### src/rtl/bus_arb_pkg.sv
// rtl/bus_arb_pkg.sv - shared types and constants for the two-master bus arbiter
package bus_arb_pkg;

    localparam int DEF_ADDR_W = 27;
    localparam int DEF_DATA_W = 32;

    localparam logic M_CPU = 1'b0;
    localparam logic M_AUX = 1'b1;

    typedef enum logic [1:0] {
        ST_IDLE = 2'd0,
        ST_REQ  = 2'd1,
        ST_WAIT = 2'd2
    } arb_state_t;

endpackage

### src/rtl/bus_arbiter_if.sv
// rtl/bus_arbiter_if.sv - master-side, memory-side and status signals of the bus arbiter
interface bus_arbiter_if import bus_arb_pkg::*; #(
    parameter int ADDR_W = DEF_ADDR_W,
    parameter int DATA_W = DEF_DATA_W
);

    logic [ADDR_W-1:0] m0_addr;
    logic [DATA_W-1:0] m0_data;
    logic              m0_we;
    logic              m0_start;
    logic [DATA_W-1:0] m0_q;
    logic              m0_done;

    logic [ADDR_W-1:0] m1_addr;
    logic [DATA_W-1:0] m1_data;
    logic              m1_we;
    logic              m1_start;
    logic [DATA_W-1:0] m1_q;
    logic              m1_done;

    logic [ADDR_W-1:0] bus_addr;
    logic [DATA_W-1:0] bus_data;
    logic              bus_we;
    logic              bus_start;
    logic [DATA_W-1:0] bus_q;
    logic              bus_done;

    logic              grant;
    logic              busy;
    logic              err;

    // Arbiter view: takes requests and memory responses, drives everything else.
    modport slave (
        input  m0_addr, m0_data, m0_we, m0_start,
        input  m1_addr, m1_data, m1_we, m1_start,
        input  bus_q, bus_done,
        output m0_q, m0_done, m1_q, m1_done,
        output bus_addr, bus_data, bus_we, bus_start,
        output grant, busy, err
    );

    // Environment view: the two bus masters plus the memory unit.
    modport master (
        output m0_addr, m0_data, m0_we, m0_start,
        output m1_addr, m1_data, m1_we, m1_start,
        output bus_q, bus_done,
        input  m0_q, m0_done, m1_q, m1_done,
        input  bus_addr, bus_data, bus_we, bus_start,
        input  grant, busy, err
    );

endinterface

### src/rtl/bus_req_latch.sv
// rtl/bus_req_latch.sv - one-deep request holder for a single bus master
module bus_req_latch import bus_arb_pkg::*; #(
    parameter int ADDR_W = DEF_ADDR_W,
    parameter int DATA_W = DEF_DATA_W
) (
    input  logic              clk,
    input  logic              nreset,
    input  logic              start,
    input  logic [ADDR_W-1:0] addr_in,
    input  logic [DATA_W-1:0] data_in,
    input  logic              we_in,
    input  logic              clear,
    input  logic              in_flight,
    output logic              pend,
    output logic [ADDR_W-1:0] addr,
    output logic [DATA_W-1:0] data,
    output logic              we,
    output logic              err_pulse
);

    logic accept;

    // A master owns at most one request: a second start while one is queued
    // or on the bus is dropped and flagged.
    assign err_pulse = start && (pend || in_flight);
    assign accept    = start && !pend && !in_flight;

    // Hold the request fields until the arbiter issues them onto the bus.
    always_ff @(posedge clk) begin
        if (!nreset) begin
            pend <= 1'b0;
            addr <= '0;
            data <= '0;
            we   <= 1'b0;
        end else if (clear) begin
            pend <= 1'b0;
        end else if (accept) begin
            pend <= 1'b1;
            addr <= addr_in;
            data <= data_in;
            we   <= we_in;
        end
    end

endmodule

### src/rtl/bus_arbiter.sv
// rtl/bus_arbiter.sv - serialises two masters onto one start/done memory bus
module bus_arbiter import bus_arb_pkg::*; #(
    parameter int ADDR_W     = DEF_ADDR_W,
    parameter int DATA_W     = DEF_DATA_W,
    parameter int FIXED_PRIO = 0
) (
    input  logic         clk,
    input  logic         nreset,
    bus_arbiter_if.slave bif
);

    arb_state_t        state;
    logic              last_grant;
    logic              flush;

    logic              pend0, pend1;
    logic              we0_l, we1_l;
    logic              err0, err1;
    logic [ADDR_W-1:0] addr0_l, addr1_l;
    logic [DATA_W-1:0] data0_l, data1_l;

    logic              in_xfer;
    logic              req0, req1;
    logic              win;
    logic [ADDR_W-1:0] win_addr;
    logic [DATA_W-1:0] win_data;
    logic              win_we;

    assign in_xfer = (state == ST_REQ) || (state == ST_WAIT);

    bus_req_latch #(.ADDR_W(ADDR_W), .DATA_W(DATA_W)) u_req0 (
        .clk       (clk),
        .nreset    (nreset),
        .start     (bif.m0_start),
        .addr_in   (bif.m0_addr),
        .data_in   (bif.m0_data),
        .we_in     (bif.m0_we),
        .clear     ((state == ST_REQ) && (bif.grant == M_CPU)),
        .in_flight (in_xfer && (bif.grant == M_CPU)),
        .pend      (pend0),
        .addr      (addr0_l),
        .data      (data0_l),
        .we        (we0_l),
        .err_pulse (err0)
    );

    bus_req_latch #(.ADDR_W(ADDR_W), .DATA_W(DATA_W)) u_req1 (
        .clk       (clk),
        .nreset    (nreset),
        .start     (bif.m1_start),
        .addr_in   (bif.m1_addr),
        .data_in   (bif.m1_data),
        .we_in     (bif.m1_we),
        .clear     ((state == ST_REQ) && (bif.grant == M_AUX)),
        .in_flight (in_xfer && (bif.grant == M_AUX)),
        .pend      (pend1),
        .addr      (addr1_l),
        .data      (data1_l),
        .we        (we1_l),
        .err_pulse (err1)
    );

    // Pick the next owner; a start arriving this cycle bypasses its latch so
    // an idle bus issues on the very next cycle.
    always_comb begin
        req0 = pend0 || bif.m0_start;
        req1 = pend1 || bif.m1_start;
        if (req0 && req1) begin
            win = (FIXED_PRIO != 0) ? M_CPU : ~last_grant;
        end else begin
            win = req1 ? M_AUX : M_CPU;
        end
        if (win == M_AUX) begin
            win_addr = pend1 ? addr1_l : bif.m1_addr;
            win_data = pend1 ? data1_l : bif.m1_data;
            win_we   = pend1 ? we1_l   : bif.m1_we;
        end else begin
            win_addr = pend0 ? addr0_l : bif.m0_addr;
            win_data = pend0 ? data0_l : bif.m0_data;
            win_we   = pend0 ? we0_l   : bif.m0_we;
        end
    end

    // Transfer sequencer: issue, wait for done, route the response back.
    // flush absorbs the one late done that a transfer abandoned by reset may
    // still deliver, so it is not mistaken for a protocol error.
    always_ff @(posedge clk) begin
        if (!nreset) begin
            state         <= ST_IDLE;
            last_grant    <= M_AUX;
            flush         <= 1'b1;
            bif.bus_addr  <= '0;
            bif.bus_data  <= '0;
            bif.bus_we    <= 1'b0;
            bif.bus_start <= 1'b0;
            bif.grant     <= M_CPU;
            bif.busy      <= 1'b0;
            bif.err       <= 1'b0;
            bif.m0_q      <= '0;
            bif.m0_done   <= 1'b0;
            bif.m1_q      <= '0;
            bif.m1_done   <= 1'b0;
        end else begin
            bif.bus_start <= 1'b0;
            bif.m0_done   <= 1'b0;
            bif.m1_done   <= 1'b0;
            if (err0 || err1) begin
                bif.err <= 1'b1;
            end
            case (state)
                ST_IDLE: begin
                    if (bif.bus_done) begin
                        if (!flush) begin
                            bif.err <= 1'b1;
                        end
                        flush <= 1'b0;
                    end
                    if (req0 || req1) begin
                        state         <= ST_REQ;
                        flush         <= 1'b0;
                        bif.bus_start <= 1'b1;
                        bif.busy      <= 1'b1;
                        bif.grant     <= win;
                        bif.bus_addr  <= win_addr;
                        bif.bus_data  <= win_data;
                        bif.bus_we    <= win_we;
                    end
                end
                ST_REQ: begin
                    state <= ST_WAIT;
                    if (bif.bus_done) begin
                        bif.err <= 1'b1;
                    end
                end
                ST_WAIT: begin
                    if (bif.bus_done) begin
                        state      <= ST_IDLE;
                        bif.busy   <= 1'b0;
                        last_grant <= bif.grant;
                        if (bif.grant == M_AUX) begin
                            bif.m1_q    <= bif.bus_q;
                            bif.m1_done <= 1'b1;
                        end else begin
                            bif.m0_q    <= bif.bus_q;
                            bif.m0_done <= 1'b1;
                        end
                    end
                end
                default: begin
                    state <= ST_IDLE;
                end
            endcase
        end
    end

endmodule

### src/flat_wrapper.sv
// flat-port wrapper written by rule: the top's interface ports become plain ports
module bus_arbiter_flat import bus_arb_pkg::*;
#(
    parameter int ADDR_W     = DEF_ADDR_W,
    parameter int DATA_W     = DEF_DATA_W,
    parameter int FIXED_PRIO = 0
)
  (clk, nreset, bif_m0_addr, bif_m0_data, bif_m0_we, bif_m0_start, bif_m1_addr, bif_m1_data, bif_m1_we, bif_m1_start, bif_bus_q, bif_bus_done, bif_m0_q, bif_m0_done, bif_m1_q, bif_m1_done, bif_bus_addr, bif_bus_data, bif_bus_we, bif_bus_start, bif_grant, bif_busy, bif_err);
  bus_arbiter_if #(.ADDR_W(ADDR_W), .DATA_W(DATA_W)) bif_i ();
  input  logic clk;
  input  logic nreset;
  input wire logic [$bits(bif_i.m0_addr)-1:0] bif_m0_addr;
  input wire logic [$bits(bif_i.m0_data)-1:0] bif_m0_data;
  input wire logic [$bits(bif_i.m0_we)-1:0] bif_m0_we;
  input wire logic [$bits(bif_i.m0_start)-1:0] bif_m0_start;
  input wire logic [$bits(bif_i.m1_addr)-1:0] bif_m1_addr;
  input wire logic [$bits(bif_i.m1_data)-1:0] bif_m1_data;
  input wire logic [$bits(bif_i.m1_we)-1:0] bif_m1_we;
  input wire logic [$bits(bif_i.m1_start)-1:0] bif_m1_start;
  input wire logic [$bits(bif_i.bus_q)-1:0] bif_bus_q;
  input wire logic [$bits(bif_i.bus_done)-1:0] bif_bus_done;
  output wire logic [$bits(bif_i.m0_q)-1:0] bif_m0_q;
  output wire logic [$bits(bif_i.m0_done)-1:0] bif_m0_done;
  output wire logic [$bits(bif_i.m1_q)-1:0] bif_m1_q;
  output wire logic [$bits(bif_i.m1_done)-1:0] bif_m1_done;
  output wire logic [$bits(bif_i.bus_addr)-1:0] bif_bus_addr;
  output wire logic [$bits(bif_i.bus_data)-1:0] bif_bus_data;
  output wire logic [$bits(bif_i.bus_we)-1:0] bif_bus_we;
  output wire logic [$bits(bif_i.bus_start)-1:0] bif_bus_start;
  output wire logic [$bits(bif_i.grant)-1:0] bif_grant;
  output wire logic [$bits(bif_i.busy)-1:0] bif_busy;
  output wire logic [$bits(bif_i.err)-1:0] bif_err;
  assign bif_i.m0_addr = bif_m0_addr;
  assign bif_i.m0_data = bif_m0_data;
  assign bif_i.m0_we = bif_m0_we;
  assign bif_i.m0_start = bif_m0_start;
  assign bif_i.m1_addr = bif_m1_addr;
  assign bif_i.m1_data = bif_m1_data;
  assign bif_i.m1_we = bif_m1_we;
  assign bif_i.m1_start = bif_m1_start;
  assign bif_i.bus_q = bif_bus_q;
  assign bif_i.bus_done = bif_bus_done;
  assign bif_m0_q = bif_i.m0_q;
  assign bif_m0_done = bif_i.m0_done;
  assign bif_m1_q = bif_i.m1_q;
  assign bif_m1_done = bif_i.m1_done;
  assign bif_bus_addr = bif_i.bus_addr;
  assign bif_bus_data = bif_i.bus_data;
  assign bif_bus_we = bif_i.bus_we;
  assign bif_bus_start = bif_i.bus_start;
  assign bif_grant = bif_i.grant;
  assign bif_busy = bif_i.busy;
  assign bif_err = bif_i.err;
  bus_arbiter #(.ADDR_W(ADDR_W), .DATA_W(DATA_W), .FIXED_PRIO(FIXED_PRIO)) u_core (.clk(clk), .nreset(nreset), .bif(bif_i));
endmodule
### config.mk
export PLATFORM = ihp-sg13g2
export DESIGN_NAME = bus_arbiter_flat
export DESIGN_NICKNAME = d
export VERILOG_FILES = /design/src/rtl/bus_arb_pkg.sv /design/src/rtl/bus_arbiter_if.sv /design/src/rtl/bus_req_latch.sv /design/src/rtl/bus_arbiter.sv /design/src/flat_wrapper.sv
export SDC_FILE = /design/constraint.sdc
export NUM_CORES = 1
export LEC_CHECK = 0
export BUFFER_PORTS_ARGS = -buffer_cell sg13g2_buf_2
export CAP_MARGIN = 5
export CORE_AREA = 18 18 187 274
export CTS_CLUSTER_SIZE = 7
export DETAILED_ROUTE_END_ITERATION = 6
export DIE_AREA = 0 0 205 292
export GPL_ROUTABILITY_DRIVEN = 0
export PLACE_DENSITY = 0.88
export SETUP_SLACK_MARGIN = 0.4
export SLEW_MARGIN = 10
export SYNTH_ARGS = -nofsm -noshare
export SYNTH_HDL_FRONTEND = slang
export SYNTH_SLANG_ARGS = --single-unit
### constraint.sdc
create_clock -name clk -period 1.2 [get_ports clk]
set_input_delay 0.18 -clock clk [delete_from_list [all_inputs] [get_ports clk]]
set_output_delay 0.18 -clock clk [all_outputs]
set_load 0.02 [all_outputs]
==> metrics.yaml, run 1 <==
outcome: "finished with violations"
violations: "setup timing"
setup_ws_ns: -0.182
antenna_found_initial: 0
fin_nets: 2430
drive_gt1_frac: 0.367
routedWlPerCell_um: 41.1
final-setup-viol-count: 159
netlist_area_sq_um: 23600
relSlewSlack: 0.879
die-area_sq_um: 59900
grt_max_degree: 9
slowest_stage: "xor2_1"
diodes: 0
core_area_sq_um: 42700
worst_ep_required_time_ns: 1.36
worstSetupPathType: "flop to flop"
powerDensity_nw_per_um2: 702
path_delay_family: "buffers and inverters"
syn_to_final_growth_pct: 60.0
cts_buffers: 46
cap_violations: 0
power_mw: 26.5
end_kind: "flop"
root_buffer: "buf_8"
drv_fanout: 0
die_y_um: 292
final.setup.tns_ns: -9.25
grt_use_total: 0.156
nWellTaps: 0
ys_seq_area_frac: 0.531
fin_crit_sh: 1.15
grt-ovfl-total: 0
yosysUniqueCellTypes: 29
viasPerCell: 7.08
io_buffers: 286
r2r_cells: 7
vdd_drop_max_uv: 28600
htree_levels: 3
stdcell_count: 2279
drt_first_pass_iters: 5
placementRows: 67
pin_count: 287
critPathBufInv: 3
grt_first_pass_wirelength_um: 105000
clk_latency_ns: 0.32
first_iter_violations: 2069
grt_pass1_vias: 13200
reg2reg_to: "u_core.u_req0.addr[13]"
cp.depth: 7
finalHoldViolations: 0
final_max_slew_viol_count: 0
cts.sinks: 256
cts_tree: "done"
hold_class: "input port to flop"
worstPathMaxFanout: 6
drc: 0
ys_ff_latch: 256
start_kind: "flop"
crit_end: "u_core.u_req0.addr[13]"
start_util: 0.554
placedCellCount: 2055
vias: 16100
netlist_instances: 1409
cp.arrival_ns: 1.55
die_w_um: 205
min_period_ns: 1.38
dp_hpwl_um: 44700
max_stage_delay_ns: 0.26
critPathLaunch: "u_core.state[1]"
r2r_slack_ns: -0.18
clkTransAtPathRegs_ns: 0.03
totalWireLength_um: 93600
post-route-util: 0.886
fin_worst_skew_ns: 0.0116
yosys_warnings: 1
fmax_mhz: 723
synth.avg_cell_area_sq_um: 16.8
p_leak_nw: 817
worst_slew_pin_slew_ns: 0.304
crit_chain: "xor2_1 > a21oi_2 > and2_2 > buf_2 > buf_8 > buf_2 > o21ai_1"
final_antenna_net_count: 0
worstReg2RegStart: "u_core.state[1]"
ctsLongestPathBuffers: 3
rsz0062_at_grt: "true"
cpMostUsedCell: "buf_2"
registers in the layout, summed over array words and instances (netlist names), 2 cells and up:
| signal | cells |
|---|---|
| u_core.bif.bus_addr | 27 |
| u_core.bif.bus_data | 32 |
| u_core.bif.m0_q | 32 |
| u_core.bif.m1_q | 32 |
| u_core.state | 2 |
| u_core.u_req0.addr | 27 |
| u_core.u_req0.data | 32 |
| u_core.u_req1.addr | 27 |
| u_core.u_req1.data | 32 |
worst min-delay path by stage:
stage / startpoint / end / slack, ns / depth (start not counted)
after CTS: bif_bus_q[19] / u_core.bif.m1_q[19] / 0.02 / 3
after detailed placement: u_core.bif.bus_data[6] / u_core.bif.bus_data[6] / 0.28 / 2
after floorplan: u_core.flush / u_core.flush / 0.27 / 2
after global routing: bif_bus_q[22] / u_core.bif.m0_q[22] / 0.02 / 3
final: bif_m1_data[31] / u_core.u_req1.data[31] / 0.05 / 3
after global placement: u_core.bif.bus_addr[16] / u_core.bif.bus_addr[16] / 0.28 / 2
synth_stat cells:
cell      instances  share of area
dfrbpq_1        256           0.53
a21oi_1         216          0.083
nand2_1         190          0.058
o21ai_1         190          0.073
nor2b_1         122          0.047
buf_1            67          0.021
nand2b_1         66          0.025
mux2_1           61          0.047
nand3_1          61          0.023
nand4_1          60          0.028
buf_2            37          0.014
inv_1            36         0.0083
buf_4            11         0.0068
buf_8            11          0.011
buf_16            8          0.015
a21o_1            2         0.0011
a21oi_2           2         0.0012
nor2_2            2        0.00092
a221oi_1          1        0.00061
and2_1            1        0.00038
and2_2            1        0.00046
nand3b_1          1        0.00054
nor2_1            1        0.00031
nor3_1            1        0.00038
nor3_2            1        0.00069
nor4_2            1        0.00092
or2_1             1        0.00038
tiehi             1        0.00031
xor2_1            1        0.00061
metrics by stage:
stage | hold slack, ns | worst slack, ns | cell area, sq um
finish | 0.0512 | -0.182 | 37800
detailed placement | 0.282 | -0.102 | 29000
global placement | 0.276 | 0.0241 | 28900
CTS | 0.0205 | 0.0621 | 33900
global route | 0.0211 | -0.215 | 37800
floorplan | 0.275 | 0.144 | 26300
layout by cell type (no fill, tap or decap):
master,n
tiehi,256
buf_1,218
buf_2,205
buf_8,204
o21ai_1,190
a21oi_1,145
dfrbpq_2,132
dfrbpq_1,124
nor2b_1,120
nand2_1,105
buf_16,95
nand2_2,85
a21oi_2,73
mux2_1,61
nand3_1,61
nand4_1,60
nand2b_1,59
inv_1,36
buf_4,27
nand2b_2,7
nor2_2,2
nor2b_2,2
nor3_2,2
a21o_1,2
xor2_1,1
and2_2,1
or2_1,1
nor4_2,1
nand3b_1,1
and2_1,1
a221oi_1,1
nor2_1,1
worst register-to-register path: stages (launching register included):
cell	delay [ns]
dfrbpq_2	0.22
xor2_1	0.26
a21oi_2	0.16
and2_2	0.20
buf_2	0.11
buf_8	0.08
buf_2	0.09
o21ai_1	0.11
what timing repair did:
item / 4_1_cts / 5_1_grt
hold buffers: 0 / 0
resized for setup: 341 / 358
gates cloned: 0 / 0
hold endpoints to repair: 0 / 0
pin swaps: 104 / 73
setup endpoints to repair: 350 / 386
setup buffers: 41 / 129
layer usage:
layer,wire length (um),track usage,up-vias
Metal3,32500,0.195,1845
Metal5,130,0,-
Metal1,-,-,6516
Metal2,44100,0.430,7733
Metal4,16800,0.0289,30
cell families after synthesis:
family | Yosys count | synth area share
compound gates | 411 | 0.159
mux | 61 | 0.0468
simple gates | 509 | 0.187
buf+inv | 170 | 0.0762
flops | 256 | 0.531
other cells | 1 | 0.000307
xor+xnor | 1 | 0.000614
cell type report:
class                           count  area [sq um]
Sequential cell                   256         12800
Multi-Input combinational cell    982         10000
Fill cell                         965          4850
Timing Repair Buffer              695         10900
Inverter                           36           196
Clock buffer                       54          2080
Tie cell                          256          1860
power by group:
group	switching (mW)	internal (mW)	total (mW)
clock	3.07	5.48	8.55
sequential	0.345	12.5	12.8
combinational	2.44	2.74	5.18
total	5.86	20.7	26.5
(Power assumes the default switching activity.)
==> run 2: changes to the inputs <==
- ABC_AREA: default -> 1
- CORE_AREA: 18 18 187 274 -> 18 18 195 286
- DIE_AREA: 0 0 205 292 -> 0 0 213 304
==> run 2 against run 1 <==
Against the previous run: the flow still finishes with violations (setup timing); cell count grew 17%; critical endpoint is now u_core.u_req0.addr[5]; first-iteration DRC count increased by 9.7%; fmax is 2.9% higher; via count increased by 9.1%; non-clock buffer count rose by 18.
==> metrics.yaml, run 2 <==
die_y_um: 304  # +4.1%
clkPwrFrac: 0.234  # -0.088
finalHoldViolations: 0  # unchanged
fin_crit_sh: 1.12  # -0.0325
min_period_ns: 1.34  # -0.0390 ns
die-area_sq_um: 64800  # +8.2%
synth_top_cells_by_area: "dfrbpq_1 (47%), nor2_2 (10%), o21ai_1 (8.4%)"
power_frac_seq: 0.408  # -0.075
worst_slew_pin_slew_ns: 0.268  # -0.0361 ns
fin_worst_skew_ns: 0.0115  # -0.0000332 ns
cts_tree: "done"
violations: "setup timing"
diodes: 0  # unchanged
start_kind: "flop"
synth.most_common_cell: "dfrbpq_1"
rsz0062_at_grt: "true"
cts.sinks: 256  # unchanged
root_buffer: "buf_8"
drv_fanout: 0  # unchanged
nWellTaps: 0  # unchanged
ys_seq_area_frac: 0.474  # -0.0565
cp.arrival_ns: 1.53  # -0.02 ns
core_area_sq_um: 46700  # +9.5%
cap_violations: 0  # unchanged
outcome: "finished with violations"
grt_use_total: 0.145  # -0.0112
n_fill_cell: 1233  # +28%
final-setup-viol-count: 113  # -29%
pwr-share-comb: 0.357  # +0.162
layout_common_cells: "nor2_2 (275), tiehi (256), buf_2 (248), o21ai_1 (246), nand2_1 (239)"
p_int_mw: 26.0  # +26%
end_kind: "flop"
drive_gt1_frac: 0.390  # +0.0235
grt_first_pass_wirelength_um: 109000  # +3.3%
placementRows: 70  # +4.5%
worstSetupPathType: "flop to flop"
ys.flop_type: "dfrbpq_1"
drt_first_pass_iters: 5  # unchanged
netlist_top_cells_count: "dfrbpq_1 (256), nand2_1 (254), o21ai_1 (246)"
power.switching_mw: 9.85  # +68%
slowest_stage: "xor2_1"
grt_pass1_vias: 14700  # +11%
clk_latency_ns: 0.32  # about the same
powerDensity_nw_per_um2: 884  # +26%
hold_class: "input port to flop"
p_leak_nw: 907  # +11%
route.metal3.wl_um: 32900  # +1.1%
worst_ep_required_time_ns: 1.38  # +0.02 ns
final_antenna_net_count: 0  # unchanged
multi_input_area_sq_um: 11300  # +12%
setup_ws_ns: -0.143  # +0.0390 ns
worstPathMaxFanout: 7  # +1
ys_ff_latch: 256  # unchanged
htree_levels: 3  # unchanged
die_w_um: 213  # +3.9%
antenna_found_initial: 0  # unchanged
vias: 17600  # +9.1%
dp_slack_ns: -0.0802  # +0.0218 ns
synth.avg_cell_area_sq_um: 14.8  # -12%
final-seq-area_sq_um: 12700  # -0.62%
power_mw: 35.8  # +35%
yosys_warnings: 1  # unchanged
post-route-util: 0.867  # -0.0190
grt-ovfl-total: 0  # unchanged
fin_nets: 2817  # +16%
drc: 0  # unchanged
io_buffers: 286  # unchanged
max_stage_delay_ns: 0.27  # about the same
fmax_mhz: 744  # +2.9%
grt_max_degree: 9  # unchanged
relSlewSlack: 0.893  # +0.0144
ctsLongestPathBuffers: 3  # unchanged
syn_to_final_growth_pct: 53.3
yosysUniqueCellTypes: 24  # -17%
cts_hold_buffers: 0  # unchanged
dr_wl_metal4_um: 15100  # -10%
final_common_cell: "nor2_2"
swShare: 0.275  # +0.0542
final_max_slew_viol_count: 0  # unchanged
routedWlPerCell_um: 35.0  # -15%
cts_buffers: 46  # unchanged
totalWireLength_um: 93200  # -0.34%
synthDominantCellAreaShare: 0.474  # -0.0565
metal2_length_um: 45200  # +2.5%
worst_hold_slack_ns: 0.0585  # +0.00722 ns
netlist_instances: 1792  # +27%
dp_hpwl_um: 49500  # +11%
yosysTopAreaCell: "dfrbpq_1"
clkTransAtPathRegs_ns: 0.03  # about the same
first_iter_violations: 2270  # +9.7%
crit_chain: "xor2_1 > nand2_2 > buf_8 > buf_16 > buf_16 > nand4_1 > nand2_2 > nor2_2"
pin_count: 287  # unchanged
viasPerCell: 6.61  # -6.6%
vdd_drop_max_uv: 36000  # +26%
netlist_area_sq_um: 26400  # +12%
final.setup.tns_ns: -4.83  # +4.43 ns
start_util: 0.566  # +0.0121
## run 2: power groups by stage
stage	Clock [mW]	Sequential (mW)	Combinational, mW
3_3_place_gp	0	14.3	6.90
5_1_grt	8.65	14.7	13.4
6_report	8.40	14.6	12.8
2_1_floorplan	0	14.6	4.95
4_1_cts	8.15	14.3	9.53
3_5_place_dp	0	14.4	7.17
## run 2: worst max-delay path: cells and delay by family (launching register included)
kind                   cells  cell delay, ns
flip-flops                 1            0.22
AND/OR/NAND/NOR            4            0.41
buffers and inverters      3            0.31
XOR/XNOR                   1            0.27
## run 2: metrics by stage
step / area [sq um] / instances
after floorplan: 28700 / 2047
after global routing: 40500 / 2662
after detailed placement: 31800 / 2461
after CTS: 36700 / 2568
final: 40500 / 2662
after global placement: 31800 / 2456
## run 2: area by class of cell
class | count | area share
Multi-Input combinational cell | 1194 | 0.278
Timing Repair Buffer | 713 | 0.285
Sequential cell | 256 | 0.313
Inverter | 193 | 0.0271
Tie cell | 256 | 0.0458
Clock buffer | 50 | 0.0506
## run 2: worst paths after layout
path | endpoint | cells after the start | slack [ns] | start
max | u_core.u_req0.addr[5] | 8 | -0.14 | u_core.state[1]
min | u_core.bif.m1_q[29] | 3 | 0.06 | bif_bus_q[29]
max reg2reg | u_core.u_req0.addr[5] | 8 | -0.14 | u_core.state[1]
min reg2reg | u_core.bif.m0_q[31] | 2 | 0.30 | u_core.bif.m0_q[31]
## run 2: repair_timing
item | in CTS | in global routing
setup buffers | 57 | 94
endpoints found under the hold margin | 0 | 0
resized for setup | 289 | 356
pin swaps | 120 | 118
setup endpoints to repair | 371 | 384
## run 2: cell families after synthesis
logic type,count (synthesis),share of synthesized area
other cells,1,0.000274
compound gates,283,0.0971
buf+inv,341,0.119
xor+xnor,1,0.000549
flops,256,0.474
simple gates,910,0.309
## run 2: per-layer routing
layer / GRT usage / up-vias / share of wire
Metal5: 0 / - / 0.00088
Metal4: 0.0215 / 19 / 0.16
Metal3: 0.190 / 1789 / 0.35
Metal2: 0.390 / 8344 / 0.48
Metal1: - / 7437 / -
==> run 3: changes to the inputs <==
==> constraint.sdc (replaced) <==
create_clock -name clk -period 1.2 [get_ports clk]
set_input_delay 0 -clock clk [delete_from_list [all_inputs] [get_ports clk]]
set_output_delay 0 -clock clk [all_outputs]
set_load 0.02 [all_outputs]
==> run 3 against run 2 <==
Against the previous run: the flow still finishes with violations (setup timing); clock skew up 0.0044 ns; critical endpoint is now u_core.bif.bus_addr[8]; sequential cell count unchanged; clock power about the same; wire length up 1.1%; worst setup slack better by 0.073 ns; via count up 2.0%; worst hold slack worse by 0.033 ns; sequential share of layout area up 0.46 points.
==> metrics.yaml, run 3 (same netlist as run 2, synthesis figures left out) <==
worstPathMaxFanout: 8  # +1
fin_nets: 2855  # +1.3%
final-seq-area_sq_um: 12500  # -1.2%
min_period_ns: 1.27  # -0.0729 ns
cap_violations: 0  # unchanged
outcome: "finished with violations"
grt_use_total: 0.166  # +0.0213
grt_pass1_vias: 16100  # +9.3%
finalHoldViolations: 0  # unchanged
core_area_sq_um: 46700  # unchanged
final.setup.tns_ns: -0.712  # +4.11 ns
drv_fanout: 0  # unchanged
placementRows: 70  # unchanged
stdcell_area_sq_um: 39500  # -2.6%
end_kind: "flop"
grt_max_degree: 9  # unchanged
route.metal3.wl_um: 33600  # +2.0%
grt_first_pass_wirelength_um: 123000  # +13%
multi_input_area_sq_um: 11300  # +0.39%
vias: 17900  # +2.0%
clkTransAtPathRegs_ns: 0.03  # about the same
worstReg2RegStart: "u_core.u_req0.pend"
die-area_sq_um: 64800  # unchanged
placed_cell_area_sq_um: 31500  # -1.0%
hold_start: "bif_m1_addr[26]"
die_w_um: 213  # unchanged
worst_slew_pin_slew_ns: 0.253  # -0.0151 ns
critPathBufInv: 5  # +2
hold_class: "input port to flop"
dp_hpwl_um: 48900  # -1.3%
metal2_length_um: 43400  # -4.0%
dr_wl_metal4_um: 17100  # +13%
drt_first_pass_iters: 6  # +1
hold_path_depth: 5  # +2
first_iter_violations: 2252  # -0.79%
powerDensity_nw_per_um2: 857  # -3.1%
cts_buffers: 46  # unchanged
violations: "setup timing"
diodes: 0  # unchanged
cts.sinks: 256  # unchanged
final-setup-viol-count: 28  # -75%
viasPerCell: 6.65  # +0.59%
htree_levels: 3  # unchanged
ctsLongestPathBuffers: 3  # unchanged
reg2reg_to: "u_core.bif.bus_addr[8]"
max_stage_delay_ns: 0.20  # -0.07 ns
r2r_cells: 11  # +3
crit_chain: "inv_4 > nand2_2 > nand2_1 > nand2_2 > buf_8 > inv_8 > buf_8 > buf_16 > nor2_1 > nor3_1 > nor2_1"
die_y_um: 304  # unchanged
slowest_stage: "dfrbpq_2"
rsz0062_at_grt: "true"
relSlewSlack: 0.899  # +0.00603
vdd_drop_max_uv: 25700  # -28%
final_common_cell: "buf_2"
io_buffers: 286  # unchanged
hold_end: "u_core.u_req1.addr[26]"
pin_count: 287  # unchanged
antenna_found_initial: 0  # unchanged
cts_tree: "done"
final_antenna_net_count: 0  # unchanged
final_max_slew_viol_count: 0  # unchanged
worst_ep_required_time_ns: 1.36  # -0.02 ns
fin_crit_sh: 1.06  # -0.0608
p_leak_nw: 936  # +3.3%
totalWireLength_um: 94300  # +1.1%
path_delay_family: "simple AND/OR/NAND/NOR gates"
setup_ws_ns: -0.0704  # +0.0729 ns
placedCellCount: 2460  # -0.041%
worst_hold_slack_ns: 0.0257  # -0.0327 ns
fin_worst_skew_ns: 0.0160  # +0.00443 ns
fmax_mhz: 787  # +5.7%
cp.arrival_ns: 1.43  # -0.10 ns
r2r_slack_ns: -0.07  # +0.07 ns
stdcell_count: 2700  # +1.4%
root_buffer: "buf_8"
dp_slack_ns: -0.0294  # +0.0508 ns
worstSetupPathType: "flop to flop"
start_kind: "flop"
clk_latency_ns: 0.32  # about the same
start_util: 0.566  # unchanged
layout_common_cells: "buf_2 (340), nor2_2 (291), tiehi (256), dfrbpq_1 (252), o21ai_1 (246)"
n_fill_cell: 1270  # +3.0%
drc: 0  # unchanged
drive_gt1_frac: 0.350  # -0.0407
routedWlPerCell_um: 34.9  # -0.33%
grt-ovfl-total: 0  # unchanged
syn_to_final_growth_pct: 49.3
nWellTaps: 0  # unchanged
## run 3: cell count changes in the layout (fill, tap and decap cells not counted), moves of 6 or more
cell / delta
a21oi_1: -8
buf_16: -27
nor3_1: +6
nor2_1: -16
buf_8: -98
a21oi_2: +8
nor2_2: +16
dfrbpq_1: +84
buf_2: +92
buf_1: -67
nor3_2: -6
dfrbpq_2: -84
dlygate4sd3_1: +130
buf_4: +8
## run 3: cell type report
class / count / share of cell area
Timing Repair Buffer: 751 / 0.269
Clock buffer: 50 / 0.0519
Tie cell: 256 / 0.0471
Sequential cell: 256 / 0.318
Multi-Input combinational cell: 1194 / 0.287
Inverter: 193 / 0.0277
## run 3: timing repair
item | in CTS | in global routing
setup buffers | 39 | 21
pin swaps | 92 | 102
hold buffers | 130 | 0
endpoints found under the hold margin | 164 | 0
gates resized for setup | 250 | 183
setup endpoints to repair | 254 | 254
## run 3: power breakdown
| part | internal [mW] | total, mW | switching, mW |
|---|---|---|---|
| sequential | 13.6 | 14.4 | 0.810 |
| clock | 5.44 | 8.41 | 2.98 |
| combinational | 5.21 | 11.0 | 5.77 |
## run 3: per-stage QoR
step	utilization	total power, mW
after global placement	0.673	20.9
after detailed placement	0.673	21.2
after CTS	0.808	31.4
after global routing	0.845	34.7
after floorplan	-	19.3
final	0.845	33.8
## run 3: worst max-delay path by stage
| stage | start | end | slack, ns | depth (start not counted) |
|---|---|---|---|---|
| CTS | u_core.state[0] | u_core.u_req0.addr[16] | 0.09 | 8 |
| detailed placement | u_core.state[0] | u_core.bif.m0_q[12] | -0.03 | 8 |
| finish | u_core.u_req0.pend | u_core.bif.bus_addr[8] | -0.07 | 11 |
| floorplan | u_core.state[1] | u_core.u_req1.addr[0] | 0.18 | 10 |
| global placement | u_core.u_req1.pend | u_core.bif.bus_data[13] | 0.04 | 7 |
| global route | u_core.state[1] | u_core.u_req0.addr[1] | -0.13 | 7 |
## run 3: layer usage
metal,GRT usage,up-vias,share of wire
Metal1,-,7522,-
Metal2,0.437,8425,0.46
Metal3,0.210,1935,0.36
Metal4,0.0451,64,0.18
Metal5,0,-,0.0027
## run 3: worst register-to-register path: stages (launching register included)
cell	delay, ns
dfrbpq_2	0.20
inv_4	0.04
nand2_2	0.04
nand2_1	0.10
nand2_2	0.11
buf_8	0.10
inv_8	0.05
buf_8	0.08
buf_16	0.07
nor2_1	0.12
nor3_1	0.07
nor2_1	0.13
